### src/rtl/uart_rx_controller.sv
// UART receive sequencer: frames start/data/parity/stop bits using an external
// oversampling edge counter, majority-votes each bit and deserializes LSB-first.
module uart_rx_controller #(
  parameter int DATA_WIDTH = 8
) (
  input  logic                  UCLK,
  input  logic                  reset,
  input  logic                  rx_in,
  input  logic [5:0]            prescale,
  input  logic                  parity_enable,
  input  logic                  parity_type,
  input  logic [4:0]            edge_count,
  input  logic                  edge_count_done,
  output logic                  edge_cnt_en,
  output logic [DATA_WIDTH-1:0] p_data,
  output logic                  data_valid,
  output logic                  parity_error,
  output logic                  framing_error,
  output logic                  busy
);

  localparam int CNT_W = (DATA_WIDTH > 1) ? $clog2(DATA_WIDTH) : 1;

  typedef enum logic [2:0] {IDLE, START, DATA, PARITY, STOP, BREAK} state_t;

  state_t                state, next_state;
  logic [5:0]            p_lat;
  logic                  par_en_lat;
  logic                  par_type_lat;
  logic [2:0]            samples;
  logic [DATA_WIDTH-1:0] shift_reg;
  logic [CNT_W-1:0]      bit_cnt;
  logic                  par_err;

  logic       prescale_ok;
  logic       majority;
  logic [5:0] half;
  logic [5:0] edge6;
  logic       at_s0, at_s1, at_s2, at_dec;
  logic       framing;
  logic       start_frame, shift_en, bit_inc, bit_clr, par_chk, stop_dec;

  assign prescale_ok = (prescale == 6'd8) || (prescale == 6'd16) || (prescale == 6'd32);
  assign half        = p_lat >> 1;
  assign edge6       = {1'b0, edge_count};
  assign at_s0       = (edge6 == half - 6'd1);
  assign at_s1       = (edge6 == half);
  assign at_s2       = (edge6 == half + 6'd1);
  assign at_dec      = (edge6 == half + 6'd2);
  assign majority    = (samples[0] & samples[1]) | (samples[0] & samples[2]) |
                       (samples[1] & samples[2]);
  assign framing     = (state != IDLE) && (state != BREAK);
  assign busy        = framing;
  assign edge_cnt_en = framing;

  always_ff @(posedge UCLK) begin
    if (reset) state <= IDLE;
    else       state <= next_state;
  end

  always_comb begin
    next_state  = state;
    start_frame = 1'b0;
    shift_en    = 1'b0;
    bit_inc     = 1'b0;
    bit_clr     = 1'b0;
    par_chk     = 1'b0;
    stop_dec    = 1'b0;
    case (state)
      IDLE: begin
        if (!rx_in && prescale_ok) begin
          next_state  = START;
          start_frame = 1'b1;
        end
      end
      START: begin
        if (at_dec && majority) begin
          next_state = IDLE;
        end else if (edge_count_done) begin
          next_state = DATA;
          bit_clr    = 1'b1;
        end
      end
      DATA: begin
        shift_en = at_dec;
        if (edge_count_done) begin
          if (bit_cnt == CNT_W'(DATA_WIDTH - 1)) next_state = par_en_lat ? PARITY : STOP;
          else                                   bit_inc    = 1'b1;
        end
      end
      PARITY: begin
        par_chk = at_dec;
        if (edge_count_done) next_state = STOP;
      end
      // Leave at mid-stop-bit so a following start edge is not missed.
      STOP: begin
        if (at_dec) begin
          stop_dec   = 1'b1;
          next_state = majority ? IDLE : BREAK;
        end
      end
      BREAK: begin
        if (rx_in) next_state = IDLE;
      end
      default: next_state = IDLE;
    endcase
  end

  always_ff @(posedge UCLK) begin
    if (reset) begin
      p_lat         <= '0;
      par_en_lat    <= 1'b0;
      par_type_lat  <= 1'b0;
      samples       <= '0;
      shift_reg     <= '0;
      bit_cnt       <= '0;
      par_err       <= 1'b0;
      p_data        <= '0;
      data_valid    <= 1'b0;
      parity_error  <= 1'b0;
      framing_error <= 1'b0;
    end else begin
      data_valid    <= 1'b0;
      parity_error  <= 1'b0;
      framing_error <= 1'b0;
      if (start_frame) begin
        p_lat        <= prescale;
        par_en_lat   <= parity_enable;
        par_type_lat <= parity_type;
        par_err      <= 1'b0;
      end
      if (framing) begin
        if (at_s0) samples[0] <= rx_in;
        if (at_s1) samples[1] <= rx_in;
        if (at_s2) samples[2] <= rx_in;
      end
      if (shift_en) shift_reg <= {majority, shift_reg[DATA_WIDTH-1:1]};
      if (bit_clr)      bit_cnt <= '0;
      else if (bit_inc) bit_cnt <= bit_cnt + 1'b1;
      if (par_chk) par_err <= majority ^ (^shift_reg) ^ par_type_lat;
      if (stop_dec) begin
        if (majority && !par_err) begin
          p_data     <= shift_reg;
          data_valid <= 1'b1;
        end else if (majority) begin
          parity_error <= 1'b1;
        end else begin
          framing_error <= 1'b1;
          parity_error  <= par_err;
        end
      end
    end
  end

endmodule

### config.mk
export PLATFORM = ihp-sg13g2
export DESIGN_NAME = uart_rx_controller
export DESIGN_NICKNAME = d
export VERILOG_FILES = /design/src/rtl/uart_rx_controller.sv
export SDC_FILE = /design/constraint.sdc
export NUM_CORES = 1
export LEC_CHECK = 0
export ABC_AREA = 1
export BUFFER_PORTS_ARGS = -buffer_cell sg13g2_buf_2
export CAP_MARGIN = 0
export CELL_PAD_IN_SITES_DETAIL_PLACEMENT = 1
export CELL_PAD_IN_SITES_GLOBAL_PLACEMENT = 2
export CORE_MARGIN = 20
export CORE_UTILIZATION = 37
export CTS_CLUSTER_DIAMETER = 200
export DETAILED_ROUTE_END_ITERATION = 6
export PLACE_DENSITY = 0.92
export RECOVER_POWER = 25
export SYNTH_ARGS = -nofsm -noshare
export SYNTH_HDL_FRONTEND = slang
export SYNTH_SLANG_ARGS = --single-unit
### constraint.sdc
create_clock -name UCLK -period 1.6 [get_ports UCLK]
set_input_delay 0.32 -clock UCLK [delete_from_list [all_inputs] [get_ports UCLK]]
set_output_delay 0.32 -clock UCLK [all_outputs]
set_load 0.02 [all_outputs]
### ihp-sg13g2_excerpts/config.mk
# Excerpt of ihp-sg13g2/config.mk
# The design's config.mk overrides what is set with ?=.
export DONT_USE_CELLS += \
sg13g2_lgcp_1 \
sg13g2_sighold \
sg13g2_slgcp_1 \
sg13g2_dfrbp_2
export MIN_ROUTING_LAYER    ?= Metal2
export MAX_ROUTING_LAYER    ?= Metal5
### ihp-sg13g2_excerpts/tech.lef
# Excerpt of ihp-sg13g2/lef/sg13g2_tech.lef
LAYER Metal1
  TYPE ROUTING ;
  DIRECTION HORIZONTAL ;
  PITCH 0.42 ;
  WIDTH 0.16 ;
END Metal1
LAYER Metal2
  TYPE ROUTING ;
  DIRECTION VERTICAL ;
  PITCH 0.48 ;
  WIDTH 0.20 ;
END Metal2
LAYER Metal3
  TYPE ROUTING ;
  DIRECTION HORIZONTAL ;
  PITCH 0.42 ;
  WIDTH 0.20 ;
END Metal3
LAYER Metal4
  TYPE ROUTING ;
  DIRECTION VERTICAL ;
  PITCH 0.48 ;
  WIDTH 0.20 ;
END Metal4
LAYER Metal5
  TYPE ROUTING ;
  DIRECTION HORIZONTAL ;
  PITCH 0.42 ;
  WIDTH 0.20 ;
END Metal5
# Excerpt of ihp-sg13g2/lef/sg13g2_stdcell.lef
SITE CoreSite
  CLASS CORE ;
  SIZE 0.48 BY 3.78 ;
END CoreSite
### ihp-sg13g2_excerpts/setRC.tcl
# Excerpt of ihp-sg13g2/setRC.tcl
# kohm/um and pF/um, for estimates until the routed wires are extracted.
set_layer_rc -layer Metal2 -resistance 2.53519E-03 -capacitance 1.69121E-04
set_layer_rc -layer Metal3 -resistance 1.54329E-03 -capacitance 1.82832E-04
set_layer_rc -layer Metal4 -resistance 6.31424E-04 -capacitance 1.66454E-04
set_layer_rc -layer Metal5 -resistance 6.84051E-04 -capacitance 8.57431E-05
set_wire_rc -signal -resistance 2.07259E-03 -capacitance 1.73072E-04
set_wire_rc -clock -resistance 2.48603E-03 -capacitance 1.44812E-04
### ihp-sg13g2_excerpts/cells.lib
/* Parts of the Liberty data used for synthesis and timing (excerpt, values as in the source). It
   holds, for a selection of cell families, the type with the most instances after synthesis of run
   1. Some cells of the worst setup path after synthesis of run 1 are included. Some of that path's
   arcs have their delay table, in full. Other cells, attributes and tables are omitted. */
/* ihp-sg13g2/lib/sg13g2_stdcell_typ_1p20V_25C.lib */
library (sg13g2_stdcell_typ_1p20V_25C) {
  delay_model : table_lookup;
  capacitive_load_unit (1,pf);
  leakage_power_unit : "1pW";
  time_unit : "1ns";
  voltage_unit : "1V";
  nom_temperature : 25;
  nom_voltage : 1.2;
  operating_conditions (sg13g2_stdcell_typ_1p20V_25C) {
    process : 1;
    temperature : 25;
    voltage : 1.2;
  }
  lu_table_template (TIMING_DELAY_7x7ds1) {
    variable_1 : input_net_transition;
    variable_2 : total_output_net_capacitance;
  }
  cell (sg13g2_a21oi_1) {
    area : 9.072;
    cell_leakage_power : 114.477;
    pin (Y) {
      direction : "output";
      function : "!((A1*A2)+B1)";
    }
    pin (A1) {
      direction : "input";
      capacitance : 0.00301392;
    }
    pin (A2) {
      direction : "input";
      capacitance : 0.00304949;
    }
    pin (B1) {
      direction : "input";
      capacitance : 0.00287829;
    }
  }
  cell (sg13g2_dfrbpq_1) {
    area : 48.9888;
    cell_leakage_power : 510.516;
    pin (Q) {
      direction : "output";
      function : "IQ";
    }
    pin (CLK) {
      direction : "input";
      capacitance : 0.00276968;
    }
    pin (D) {
      direction : "input";
      capacitance : 0.00141962;
    }
    pin (RESET_B) {
      direction : "input";
      capacitance : 0.00508666;
    }
    ff (IQ,IQN) {
      clear : "RESET_B'";
      clocked_on : "CLK";
      next_state : "D";
    }
  }
  cell (sg13g2_nand2_1) {
    area : 7.2576;
    cell_leakage_power : 81.2456;
    pin (Y) {
      direction : "output";
      function : "!(A*B)";
    }
    pin (A) {
      direction : "input";
      capacitance : 0.00288593;
    }
    pin (B) {
      direction : "input";
      capacitance : 0.00297812;
    }
  }
  cell (sg13g2_nand3_1) {
    area : 9.072;
    pin (Y) {
      direction : "output";
      function : "!(A*B*C)";
      timing () {
        related_pin : "B";
        timing_sense : negative_unate;
        timing_type : combinational;
        cell_fall (TIMING_DELAY_7x7ds1) {
          index_1 ("0.0186, 0.0966, 0.174, 0.3294, 0.6408, 1.263, 2.5074");
          index_2 ("0.001, 0.0234, 0.039, 0.0648, 0.108, 0.18, 0.3");
          values ( \
            "0.0533148, 0.188643, 0.281644, 0.435409, 0.692412, 1.12095, 1.83511", \
            "0.0793009, 0.223065, 0.316535, 0.470481, 0.727995, 1.15692, 1.87092", \
            "0.0964369, 0.254611, 0.349713, 0.504202, 0.761771, 1.19054, 1.9057", \
            "0.119542, 0.308527, 0.411013, 0.569884, 0.82877, 1.25777, 1.97299", \
            "0.151558, 0.395689, 0.514605, 0.689952, 0.960926, 1.39386, 2.10871", \
            "0.19783, 0.52577, 0.675432, 0.886294, 1.19177, 1.65365, 2.38264", \
            "0.268195, 0.709684, 0.911292, 1.18024, 1.55747, 2.09096, 2.88425" \
          );
        }
      }
    }
    pin (A) {
      direction : "input";
      capacitance : 0.00287977;
    }
    pin (B) {
      direction : "input";
      capacitance : 0.00300949;
    }
    pin (C) {
      direction : "input";
      capacitance : 0.00297917;
    }
  }
  cell (sg13g2_o21ai_1) {
    area : 9.072;
    pin (Y) {
      direction : "output";
      function : "!((A1+A2)*B1)";
      timing () {
        related_pin : "A2";
        timing_sense : negative_unate;
        timing_type : combinational;
        cell_fall (TIMING_DELAY_7x7ds1) {
          index_1 ("0.0186, 0.0966, 0.174, 0.3294, 0.6408, 1.263, 2.5074");
          index_2 ("0.001, 0.0234, 0.039, 0.0648, 0.108, 0.18, 0.3");
          values ( \
            "0.0393224, 0.133673, 0.19786, 0.304057, 0.481726, 0.777599, 1.27088", \
            "0.0625656, 0.168741, 0.233757, 0.340186, 0.518086, 0.81456, 1.30742", \
            "0.0752713, 0.197652, 0.26575, 0.373535, 0.551716, 0.848064, 1.34173", \
            "0.0903018, 0.244209, 0.320506, 0.435625, 0.617644, 0.914489, 1.40805", \
            "0.105905, 0.314431, 0.408094, 0.540585, 0.739224, 1.04678, 1.54334", \
            "0.119384, 0.412472, 0.536391, 0.703169, 0.938571, 1.28172, 1.80436", \
            "0.127418, 0.532428, 0.707497, 0.935265, 1.23622, 1.65535, 2.25106" \
          );
        }
      }
    }
    pin (A1) {
      direction : "input";
      capacitance : 0.00337155;
    }
    pin (A2) {
      direction : "input";
      capacitance : 0.0033406;
    }
    pin (B1) {
      direction : "input";
      capacitance : 0.00320963;
    }
  }
}
# Word level (Yosys, flattened, before mapping)
# Cells that the tools add are included.
# word_totals
ram_bits	0
n_memories	0
in_bits	17
mem_bits_ro	0
wordCells	95
register_bits	37
latchBits	0
# classes
mul	0
bitwise_logic	8
n_eq_ne	21
reduce_logical	20
addsub	4
div	0
shift	0
mux	28
n_lt_le_gt_ge	0
# op_table
cell	count
3-bit 2-to-1 mux	10
5-bit by 6-bit equality test with 1-bit output	3
3-bit case mux with 6 select lines	1
1-bit 2-to-1 mux	17
2-bit != test (second input constant)	6
3-bit equality test (second input constant)	3
2-bit AND reduction	4
8-bit parity	1
7-bit AND reduction	1
5-bit by 1-bit adder with 6-bit output (second input constant)	1
5-bit by 2-bit adder with 6-bit output (second input constant)	1
3-bit by 2-bit equality test with 1-bit output (second input constant)	2
6-bit by 4-bit equality test with 1-bit output (second input constant)	1
6-bit by 5-bit equality test with 1-bit output (second input constant)	1
6-bit equality test (second input constant)	1
3-bit != test (second input constant)	2
5-bit by 1-bit subtractor with 6-bit output (second input constant)	1
5-bit equality test	1
1-bit logical AND	4
2-bit OR reduction	2
3-bit by 1-bit adder with 3-bit output (second input constant)	1
1-bit AND	3
3-bit by 1-bit equality test with 1-bit output (second input constant)	1
3-bit zero test	1
other kinds (8)	12

# Logic depth before layout (Yosys ltp)
# Gate-level depths: netlist of run 1.
# depth
word_depth	8
depth_mapped	12
ltp_nobuf	12

# Least setup slack after synthesis of run 1
# Ideal clock, no wire load.
# synth_timing
kind	input port to flip-flop
start	input edge_count[2]
end	register p_data[7]
arrival_time_ns	1.256
path_slack_ns	0.222
t_required_ns	1.478
setup_time_ns	0.122
path_stages	8
path_cell_list	xor2_1 nor2_2 nor2_2 nand3_1 nor3_2 buf_8 o21ai_1 a21oi_2
# synth_via
elab_chain_cells	4
# synth_lines
element	line	source
from (decl)	12	input logic [4:0] edge_count,
5-bit by 6-bit equality test with 1-bit output	49	assign at_dec = (edge6 == half + 6'd2);
1-bit 2-to-1 mux	97	if (at_dec) begin
1-bit 2-to-1 mux	69	case (state)
2-bit AND reduction (no line)	n/a	
to (signal assigned)	143	p_data <= shift_reg;
to (decl)	15	output logic [DATA_WIDTH-1:0] p_data,
# No other way between the ends.
# A chain may end at the register's enable or synchronous reset.

# Worst setup path after layout of run 1
# layout_timing
start	register p_lat[3]
end	register p_data[2]
# layout_via
elab_chain_cells	5
# layout_lines
element	line	source
from (decl)	27	logic [5:0] p_lat;
from (signal assigned)	127	p_lat <= prescale;
5-bit by 2-bit adder with 6-bit output	49	
5-bit by 6-bit equality test with 1-bit output	49	
1-bit 2-to-1 mux	97	
1-bit 2-to-1 mux	69	
2-bit AND reduction (no line)	n/a	
# No other way between the ends.

# Cells and area after synthesis of run 1, for the excerpt's cell types
# synth_cell_usage
cell	count	area_um2
dfrbpq_1	36	1763.6
a21oi_1	33	299.4
nand2_1	31	225.0
o21ai_1	30	272.2
nand3_1	10	90.7
other types (20)	106	956.2
total	246	3607.0

# Cell delays on the worst setup path before layout of run 1
# Ideal clock, no wire load.
# synth_path_start
kind	input port to flip-flop
port_arrival_ns	0.3200
# synth_arcs
cell	pins	edge_in_out	input_slew_ns	load_cap_pF	cell_delay_ns
xor2_1	B->X	rise->rise	0.0000	0.0173	0.1604
nor2_2	B->Y	rise->fall	0.1708	0.0091	0.0713
nor2_2	A->Y	fall->rise	0.0494	0.0093	0.0745
nand3_1	B->Y	rise->fall	0.0594	0.0113	0.1311
nor3_2	C->Y	fall->rise	0.1241	0.0334	0.2296
buf_8	A->X	rise->rise	0.2470	0.0339	0.1488
o21ai_1	A2->Y	rise->fall	0.0404	0.0055	0.0654
a21oi_2	B1->Y	fall->rise	0.0600	0.0014	0.0552
# synth_path_end
arrival_time_ns	1.2562
t_required_ns	1.4780
path_slack_ns	0.2218

==> impl_metrics.env, run 1 <==
export IMPL_nWellTaps=0
export IMPL_cp_end_kind="register"
export IMPL_finalCriticalPeriod_ns=1.410
export IMPL_yosys_area_share_simple=0.2168
export IMPL_numCtsBuffers=9
export IMPL_synth_common_cells="36 x dfrbpq_1, 33 x a21oi_1, 31 x inv_1, 31 x nand2_1, 30 x o21ai_1"
export IMPL_finalPower_mw=2.047
export IMPL_muxShareOfSynthArea=0
export IMPL_nets=344
export IMPL_die_w_um=138.7
export IMPL_drc=0
export IMPL_intPower_mw=1.611
export IMPL_cts_hold_buf=0
export IMPL_min_period_over_period=0.8812
export IMPL_clock_skew_ns=0.005426
export IMPL_tns_ns=0
export IMPL_gp_congestion=0.4738
export IMPL_max_freq_mhz=709.3
export IMPL_p_clk_frac=0.208
export IMPL_ys_warn_count=1
export IMPL_drv_fanout=0
export IMPL_ios=30
export IMPL_ys_top_cells_by_area="dfrbpq_1 49%, a21oi_1 8.3%, o21ai_1 7.5%, nand2_1 6.2%, inv_1 4.7%"
export IMPL_cts_root_buffer="buf_4"
export IMPL_p_sw_mw=0.4365
export IMPL_required_ns=1.70
export IMPL_cts_sinks=36
export IMPL_yosysMostFrequentCell="dfrbpq_1"
export IMPL_die_h_um=138.7
export IMPL_grt_max_degree=9
export IMPL_p_comb_frac=0.164
export IMPL_pwr_density_cell_nw_per_um2=478.0
export IMPL_synth_top_cell_by_area="dfrbpq_1"
export IMPL_areaGrowthSynthToFinish_pct=18.76
export IMPL_seq_power_share=0.628
export IMPL_metal4_length_um=34
export IMPL_overflow=0
export IMPL_synth_compound_area_share=0.1625
export IMPL_vdd_drop_max_uv=8335
export IMPL_swShare=0.2132
export IMPL_synth_xor_area_share=0.06439
export IMPL_start_util=0.3879
export IMPL_leakage_nw=291.3
export IMPL_drt_iter0_markers=62
export IMPL_ys_seq_elements=36
export IMPL_cts_tree="done"
export IMPL_clk_pin_slew_ns=0.04
export IMPL_max_slew_margin=0.8831
export IMPL_dp_cells=316
export IMPL_coreArea_sq_um=9299
export IMPL_synth_flop_cell="dfrbpq_1"
export IMPL_netlist_area_sq_um=3607
export IMPL_dieArea_sq_um=19250
export IMPL_ys_seq_area_frac=0.4889
export IMPL_clockBufferDepth=2
export IMPL_avgViaCountPerCell=5.277
export IMPL_crit_arrival_ns=1.51
export IMPL_grt_pass1_vias=1885
export IMPL_cts_resized_gates=0
export IMPL_top_layer_used="Metal4"
export IMPL_worstMarginPinSlew_ns=0.2931
export IMPL_syn_avg_cell_area_sq_um=14.66
export IMPL_synth_cell_types=25
export IMPL_worstSetupPathType="reg2reg"
export IMPL_antenna_found_initial=0
export IMPL_wl_metal2_um=3749
export IMPL_synth_comb_area_leader="simple AND/OR/NAND/NOR gates"
export IMPL_grtUsageTotal=0.05108
export IMPL_cap_violations=0
export IMPL_startpoint_type="register"
export IMPL_hp_class="in2reg"
export IMPL_dr_pass1_iters=2
export IMPL_slew_violations=0
export IMPL_io_buffer_count=29
export IMPL_grt_pass1_wl_um=10990
export IMPL_rsz0062_at_grt="false"
export IMPL_dp_hpwl_um=5541
export IMPL_setup_viol=0
export IMPL_antenna_left=0
export IMPL_rows=25
export IMPL_finalWirelength_um=6786
export IMPL_post_cts_setup_buffers=0
export IMPL_status="complete, no violations"
export IMPL_fin_cells=329
export IMPL_drive_gt1_frac=0.1125
export IMPL_syn_inst=246
export IMPL_critical_path_max_fanout=8
export IMPL_wl_metal3_um=3003
export IMPL_h_tree_depth=3
export IMPL_clk_latency_ns=0.23
export IMPL_wire_per_inst_um=20.63
export IMPL_via_count=1736
export IMPL_diodes=0
export IMPL_finalHoldViolations=0
export IMPL_synth_top_area_frac=0.4889
==> per-layer routing <==
layer	global-route usage	vias to the layer above
Metal5	0	-
Metal4	0	0
Metal3	0.08342	4
Metal2	0.1261	762
Metal1	-	970
==> kinds of logic after synthesis <==
kind of cell | count (synthesis)
and+or+nand+nor | 92
AOI/OAI and AO/OA | 64
buffers and inverters | 37
DFF | 36
xor gates and xnor gates | 16
other | 1
==> metrics by stage <==
| stage | area (sq um) | hold WS, ns | setup WS (ns) | util |
|---|---|---|---|---|
| after floorplan | 3861 | 0.2651 | 0.2218 | - |
| after global placement | 4151 | 0.2803 | 0.1044 | 0.4464 |
| after detailed placement | 4151 | 0.2982 | 0.06631 | 0.4464 |
| after CTS | 4304 | 0.2442 | 0.1905 | 0.4628 |
| after global routing | 4284 | 0.2306 | 0.02467 | 0.4607 |
| final | 4284 | 0.2551 | 0.1901 | 0.4607 |
==> worst paths after layout <==
kind                            startpoint         end  slack, ns  depth (start not counted)
worst min register to register  samples[2]  samples[2]       0.31                          2
worst max register to register    p_lat[3]   p_data[2]       0.19                          8
worst max-delay path              p_lat[3]   p_data[2]       0.19                          8
worst min-delay path                 reset  samples[0]       0.26                          2
==> cells in the final DEF, fill, tap and decap left out, drive strengths merged <==
master / netlist / routed
inv: 31 / 35
buf: 6 / 50
dfrbpq: 36 / 36
o21ai: 30 / 30
xnor2: 10 / 10
and3: 2 / 2
xor2: 6 / 6
and4: 1 / 1
nor2b: 5 / 5
nand2b: 1 / 1
nand4: 2 / 2
nor2: 22 / 22
a21oi: 34 / 34
tiehi: 1 / 36
nor4: 1 / 1
and2: 1 / 1
nand2: 31 / 31
nand3: 10 / 10
nand3b: 1 / 1
nor3: 15 / 15
==> critical path, stage by stage (launching register included) <==
cell      delay (ns)
dfrbpq_1        0.23
xor2_1          0.24
nor2_2          0.08
nor2_2          0.09
nand3_1         0.16
nor3_2          0.15
buf_1           0.19
o21ai_1         0.08
a21oi_1         0.07
==> power by group through the flow <==
stage / registers [mW] / clock network, mW / logic [mW]
2_1_floorplan: 1.29 / 0 / 0.243
3_3_place_gp: 1.30 / 0 / 0.328
3_5_place_dp: 1.30 / 0 / 0.334
4_1_cts: 1.28 / 0.452 / 0.336
5_1_grt: 1.29 / 0.489 / 0.373
6_report: 1.29 / 0.427 / 0.335
==> layout make-up <==
class                      instances  area [sq um]
fill                             703          5015
inverter                          31         168.7
sequential                        36          1764
tie                               36         261.3
clock inverter                     4         21.77
timing repair buffer              41         337.5
multi-input combinational        172          1600
clock buffer                       9         130.6
Note: power is estimated with default switching activity, not from simulation.
==> run 2, diff against run 1 <==
--- a/config.mk
+++ b/config.mk
@@ -10,6 +10,7 @@
 export CAP_MARGIN = 0
 export CELL_PAD_IN_SITES_DETAIL_PLACEMENT = 1
 export CELL_PAD_IN_SITES_GLOBAL_PLACEMENT = 2
+export CORE_ASPECT_RATIO = 1.75
 export CORE_MARGIN = 20
 export CORE_UTILIZATION = 37
 export CTS_CLUSTER_DIAMETER = 200
==> impl_metrics.env, run 2 (synthesis gave the netlist of run 1 again) <==
export IMPL_status="complete, no violations"
export IMPL_min_period_over_period=0.8750
export IMPL_dp_hpwl_um=5787
export IMPL_drive_gt1_frac=0.1027
export IMPL_critical_path_max_fanout=8
export IMPL_cts_sinks=36
export IMPL_diodes=0
export IMPL_tns_ns=0
export IMPL_drt_iter0_markers=65
export IMPL_pwr_density_cell_nw_per_um2=480.0
export IMPL_rsz0062_at_grt="false"
export IMPL_antenna_found_initial=0
export IMPL_dr_pass1_iters=4
export IMPL_required_ns=1.70
export IMPL_grt_busiest_layer="Metal2"
export IMPL_p_clk_frac=0.208
export IMPL_via_count=1767
export IMPL_crit_family="simple AND/OR/NAND/NOR gates"
export IMPL_grt_use_metal2=0.1557
export IMPL_leakage_nw=290.9
export IMPL_clk_latency_ns=0.23
export IMPL_critPathBufInv=1
export IMPL_cts_tree="done"
export IMPL_crit_arrival_ns=1.50
export IMPL_finalCriticalPeriod_ns=1.400
export IMPL_dieArea_sq_um=19560
export IMPL_grtUsageTotal=0.05316
export IMPL_drv_fanout=0
export IMPL_overflow=0
export IMPL_clock_skew_ns=0.005728
export IMPL_max_slew_margin=0.8877
export IMPL_startpoint_type="register"
export IMPL_use_metal3=0.06649
export IMPL_gp_congestion=0.4684
export IMPL_max_freq_mhz=714.3
export IMPL_grt_max_degree=9
export IMPL_h_tree_depth=3
export IMPL_setup_viol=0
export IMPL_cap_violations=0
export IMPL_intPower_mw=1.616
export IMPL_hp_class="in2reg"
export IMPL_crit_path_frequent_cell="nand2_1"
export IMPL_wire_per_inst_um=21.53
export IMPL_finalWirelength_um=7125
export IMPL_drc=0
export IMPL_rows=33
export IMPL_clockBufferDepth=2
export IMPL_nWellTaps=0
export IMPL_worstSetupPathType="reg2reg"
export IMPL_nets=346
export IMPL_antenna_left=0
export IMPL_swShare=0.2159
export IMPL_coreArea_sq_um=9281
export IMPL_avgViaCountPerCell=5.338
export IMPL_seq_power_share=0.623
export IMPL_worstMarginPinSlew_ns=0.2815
export IMPL_vdd_drop_max_uv=5639
export IMPL_finalHoldViolations=0
export IMPL_grt_pass1_wl_um=11140
export IMPL_clk_pin_slew_ns=0.04
export IMPL_slew_violations=0
export IMPL_cp_end_kind="register"
export IMPL_mostFrequentLayoutCells="36 x dfrbpq_1, 36 x tiehi, 35 x inv_1, 33 x a21oi_1, 31 x nand2_1"
export IMPL_crit_path_top_delay_cell="dfrbpq_1"
export IMPL_areaGrowthSynthToFinish_pct=19.01
export IMPL_grt_pass1_vias=1783
export IMPL_ios=30
export IMPL_cts_root_buffer="buf_4"
export IMPL_start_util=0.3887
export IMPL_numCtsBuffers=9
export IMPL_p_comb_frac=0.169
export IMPL_critical_path_max_stage_delay_ns=0.24
export IMPL_die_w_um=114.6
export IMPL_path_cells="nand2_1 > nand3_1 > nand2_1 > nor2_2 > nand2_1 > nor2_2 > buf_1 > o21ai_1 > a21oi_1"
export IMPL_placed_cell_area_sq_um=4160
export IMPL_p_sw_mw=0.4449
export IMPL_design_area_sq_um=4293
export IMPL_post_cts_setup_buffers=0
export IMPL_grtUsagemetal4=0
export IMPL_final_util=0.4626
export IMPL_io_buffer_count=29
export IMPL_die_h_um=170.6
export IMPL_r2r_slack_ns=0.20
[run 2: final timing paths]
check,endpoint,from,cells after the start
max,shift_reg[6],p_lat[2],9
max reg2reg,shift_reg[6],p_lat[2],9
min,par_type_lat,parity_type,3
min reg2reg,samples[2],samples[2],2
[run 2: area by class of cell]
cell class / count / area, sq um
Clock buffer: 9 / 130.6
Tie cell: 36 / 261.3
Sequential cell: 36 / 1764
Clock inverter: 4 / 21.77
Inverter: 31 / 168.7
Fill cell: 701 / 4988
Multi-Input combinational cell: 172 / 1600
Timing Repair Buffer: 43 / 346.6
[run 2: routing by layer]
layer   routed length [um]  share of wire
Metal5                   0              0
Metal4                  54         0.0076
Metal3                2452           0.34
Metal2                4619           0.65
[run 2: through the flow]
step                total power, mW  hold WS, ns  setup WS, ns  cells
global placement              1.640       0.2874        0.1038    318
floorplan                     1.537       0.2651        0.2218    281
global route                  2.148       0.2476       0.04466    331
CTS                           2.077       0.2500        0.1710    331
finish                        2.061       0.2583        0.2001    331
detailed placement            1.646       0.2930       0.08681    318
[run 2: power by group through the flow]
stage | Sequential (mW) | Clock (mW) | Combinational (mW)
finish | 1.28 | 0.429 | 0.348
global route | 1.29 | 0.478 | 0.385
CTS | 1.28 | 0.443 | 0.350
detailed placement | 1.30 | 0 | 0.347
global placement | 1.30 | 0 | 0.342
floorplan | 1.29 | 0 | 0.243
[run 2: worst reg2reg max path: stages (launching register included)]
cell      delay, ns
dfrbpq_1       0.24
nand2_1        0.13
nand3_1        0.08
nand2_1        0.09
nor2_2         0.09
nand2_1        0.15
nor2_2         0.12
buf_1          0.20
o21ai_1        0.10
a21oi_1        0.08
[run 2: timing repair]
item	CTS	global route
endpoints found under the setup margin	0	1
hold buffers	0	0
resized for setup	0	1
==> run 3, diff against run 2 <==
--- a/config.mk
+++ b/config.mk
@@ -15,6 +15,7 @@
 export CORE_UTILIZATION = 37
 export CTS_CLUSTER_DIAMETER = 200
 export DETAILED_ROUTE_END_ITERATION = 6
+export GPL_TIMING_DRIVEN = 0
 export PLACE_DENSITY = 0.92
 export RECOVER_POWER = 25
 export SYNTH_ARGS = -nofsm -noshare
==> impl_metrics.env, run 3 (synthesis gave the netlist of run 1 again) <==
export IMPL_clockBufferDepth=2
export IMPL_final_util=0.4694
export IMPL_whs_ns=0.2604
export IMPL_grt_pass1_wl_um=11860
export IMPL_critical_path_max_stage_delay_ns=0.22
export IMPL_cts_tree="done"
export IMPL_regArea_sq_um=1764
export IMPL_dp_hpwl_um=6054
export IMPL_drc=0
export IMPL_drive_gt1_frac=0.1131
export IMPL_leakage_nw=286.5
export IMPL_r2r_slack_ns=0.12
export IMPL_drt_iter0_markers=78
export IMPL_slew_violations=0
export IMPL_cp_end_kind="register"
export IMPL_gp_congestion=0.4705
export IMPL_finalPower_mw=2.060
export IMPL_io_buffer_count=29
export IMPL_hp_class="in2reg"
export IMPL_grt_pass1_vias=1840
export IMPL_multi_input_area_sq_um=1600
export IMPL_h_tree_depth=3
export IMPL_mostFrequentLayoutCells="36 x dfrbpq_1, 36 x tiehi, 34 x inv_1, 33 x a21oi_1, 31 x nand2_1"
export IMPL_ios=30
export IMPL_pwr_density_cell_nw_per_um2=472.8
export IMPL_antenna_left=0
export IMPL_crit_path_top_delay_cell="dfrbpq_1"
export IMPL_worstMarginPinSlew_ns=0.3475
export IMPL_path_cells="xnor2_1 > nor2_1 > nand2_1 > nor2_2 > nand2_1 > nor2_2 > buf_1 > buf_2 > o21ai_1 > a21oi_1"
export IMPL_min_period_over_period=0.9220
export IMPL_clk_pin_slew_ns=0.04
export IMPL_via_count=1777
export IMPL_rows=33
export IMPL_dieArea_sq_um=19560
export IMPL_dr_pass1_iters=4
export IMPL_numCtsBuffers=9
export IMPL_n_fill_cell=712
export IMPL_coreArea_sq_um=9281
export IMPL_worstSetupPathType="reg2reg"
export IMPL_die_w_um=114.6
export IMPL_finalWirelength_um=7485
export IMPL_finalCriticalPeriod_ns=1.475
export IMPL_cap_violations=0
export IMPL_vdd_drop_max_uv=4230
export IMPL_drv_fanout=0
export IMPL_clock_skew_ns=0.004275
export IMPL_crit_arrival_ns=1.58
export IMPL_overflow=0
export IMPL_clk_latency_ns=0.22
export IMPL_grt_max_degree=9
export IMPL_antenna_found_initial=0
export IMPL_nets=351
export IMPL_die_h_um=170.6
export IMPL_start_util=0.3887
export IMPL_setup_viol=0
export IMPL_status="complete, no violations"
export IMPL_cts_root_buffer="buf_4"
export IMPL_avgViaCountPerCell=5.289
export IMPL_max_slew_margin=0.8614
export IMPL_required_ns=1.70
export IMPL_critical_path_max_fanout=8
export IMPL_areaGrowthSynthToFinish_pct=20.77
export IMPL_diodes=0
export IMPL_cts_sinks=36
export IMPL_finalHoldViolations=0
export IMPL_startpoint_type="register"
export IMPL_wire_per_inst_um=22.28
export IMPL_grtUsageTotal=0.05658
export IMPL_max_freq_mhz=677.9
export IMPL_nWellTaps=0
-- run 3: changes by cell type in the layout (fill, tap and decap cells not counted), sizes merged --
cell / change
buf: +5
-- run 3: path summary, 6_finish.rpt --
check,end,cells after the start,start
min,par_en_lat,3,parity_enable
max reg2reg,shift_reg[6],10,p_lat[2]
max,shift_reg[6],10,p_lat[2]
min reg2reg,samples[2],2,samples[2]
-- run 3: stage by stage --
stage / TNS [ns] / cells / instance area [sq um] / worst slack, ns
2_1_floorplan: 0 / 281 / 3861 / 0.2218
3_3_place_gp: -1.430 / 310 / 4124 / -0.1885
3_5_place_dp: -3.655 / 315 / 4160 / -0.4115
4_1_cts: 0 / 330 / 4327 / 0.009632
5_1_grt: -0.003369 / 336 / 4356 / -0.003369
6_report: 0 / 336 / 4356 / 0.1248
-- run 3: final cells by class --
type,count,area share
Buffer,6,0.01541
Clock buffer,9,0.02999
Clock inverter,4,0.004998
Inverter,31,0.03915
Multi-Input combinational cell,172,0.3673
Sequential cell,36,0.4048
Tie cell,36,0.05998
Timing Repair Buffer,42,0.07830
-- run 3: power by group --
group	switching, mW	total, mW	internal (mW)
clock	0.216	0.430	0.213
combinational	0.209	0.345	0.137
sequential	0.0196	1.28	1.26
-- run 3: worst max-delay path, delay by kind of cell, from the launching register on --
| family | cells | cell delay [ns] |
|---|---|---|
| buffers and inverters | 2 | 0.29 |
| DFF | 1 | 0.22 |
| xor gates and xnor gates | 1 | 0.16 |
| AOI/OAI and AO/OA | 2 | 0.15 |
| and+or+nand+nor | 5 | 0.53 |
-- run 3: what timing repair did --
item                                    CTS  global route
pin swaps                                 3             3
endpoints found under the setup margin    7            17
gates resized for setup                   0             4
hold buffers                              0             0
setup buffers                             2             6
-- run 3: layer usage --
| layer | up-vias | track usage | wire, um |
|---|---|---|---|
| Metal2 | 769 | 0.1727 | 4857 |
| Metal4 | 3 | 0 | 97 |
| Metal3 | 19 | 0.06535 | 2514 |
| Metal1 | 986 | - | - |
| Metal5 | - | 0 | 15 |
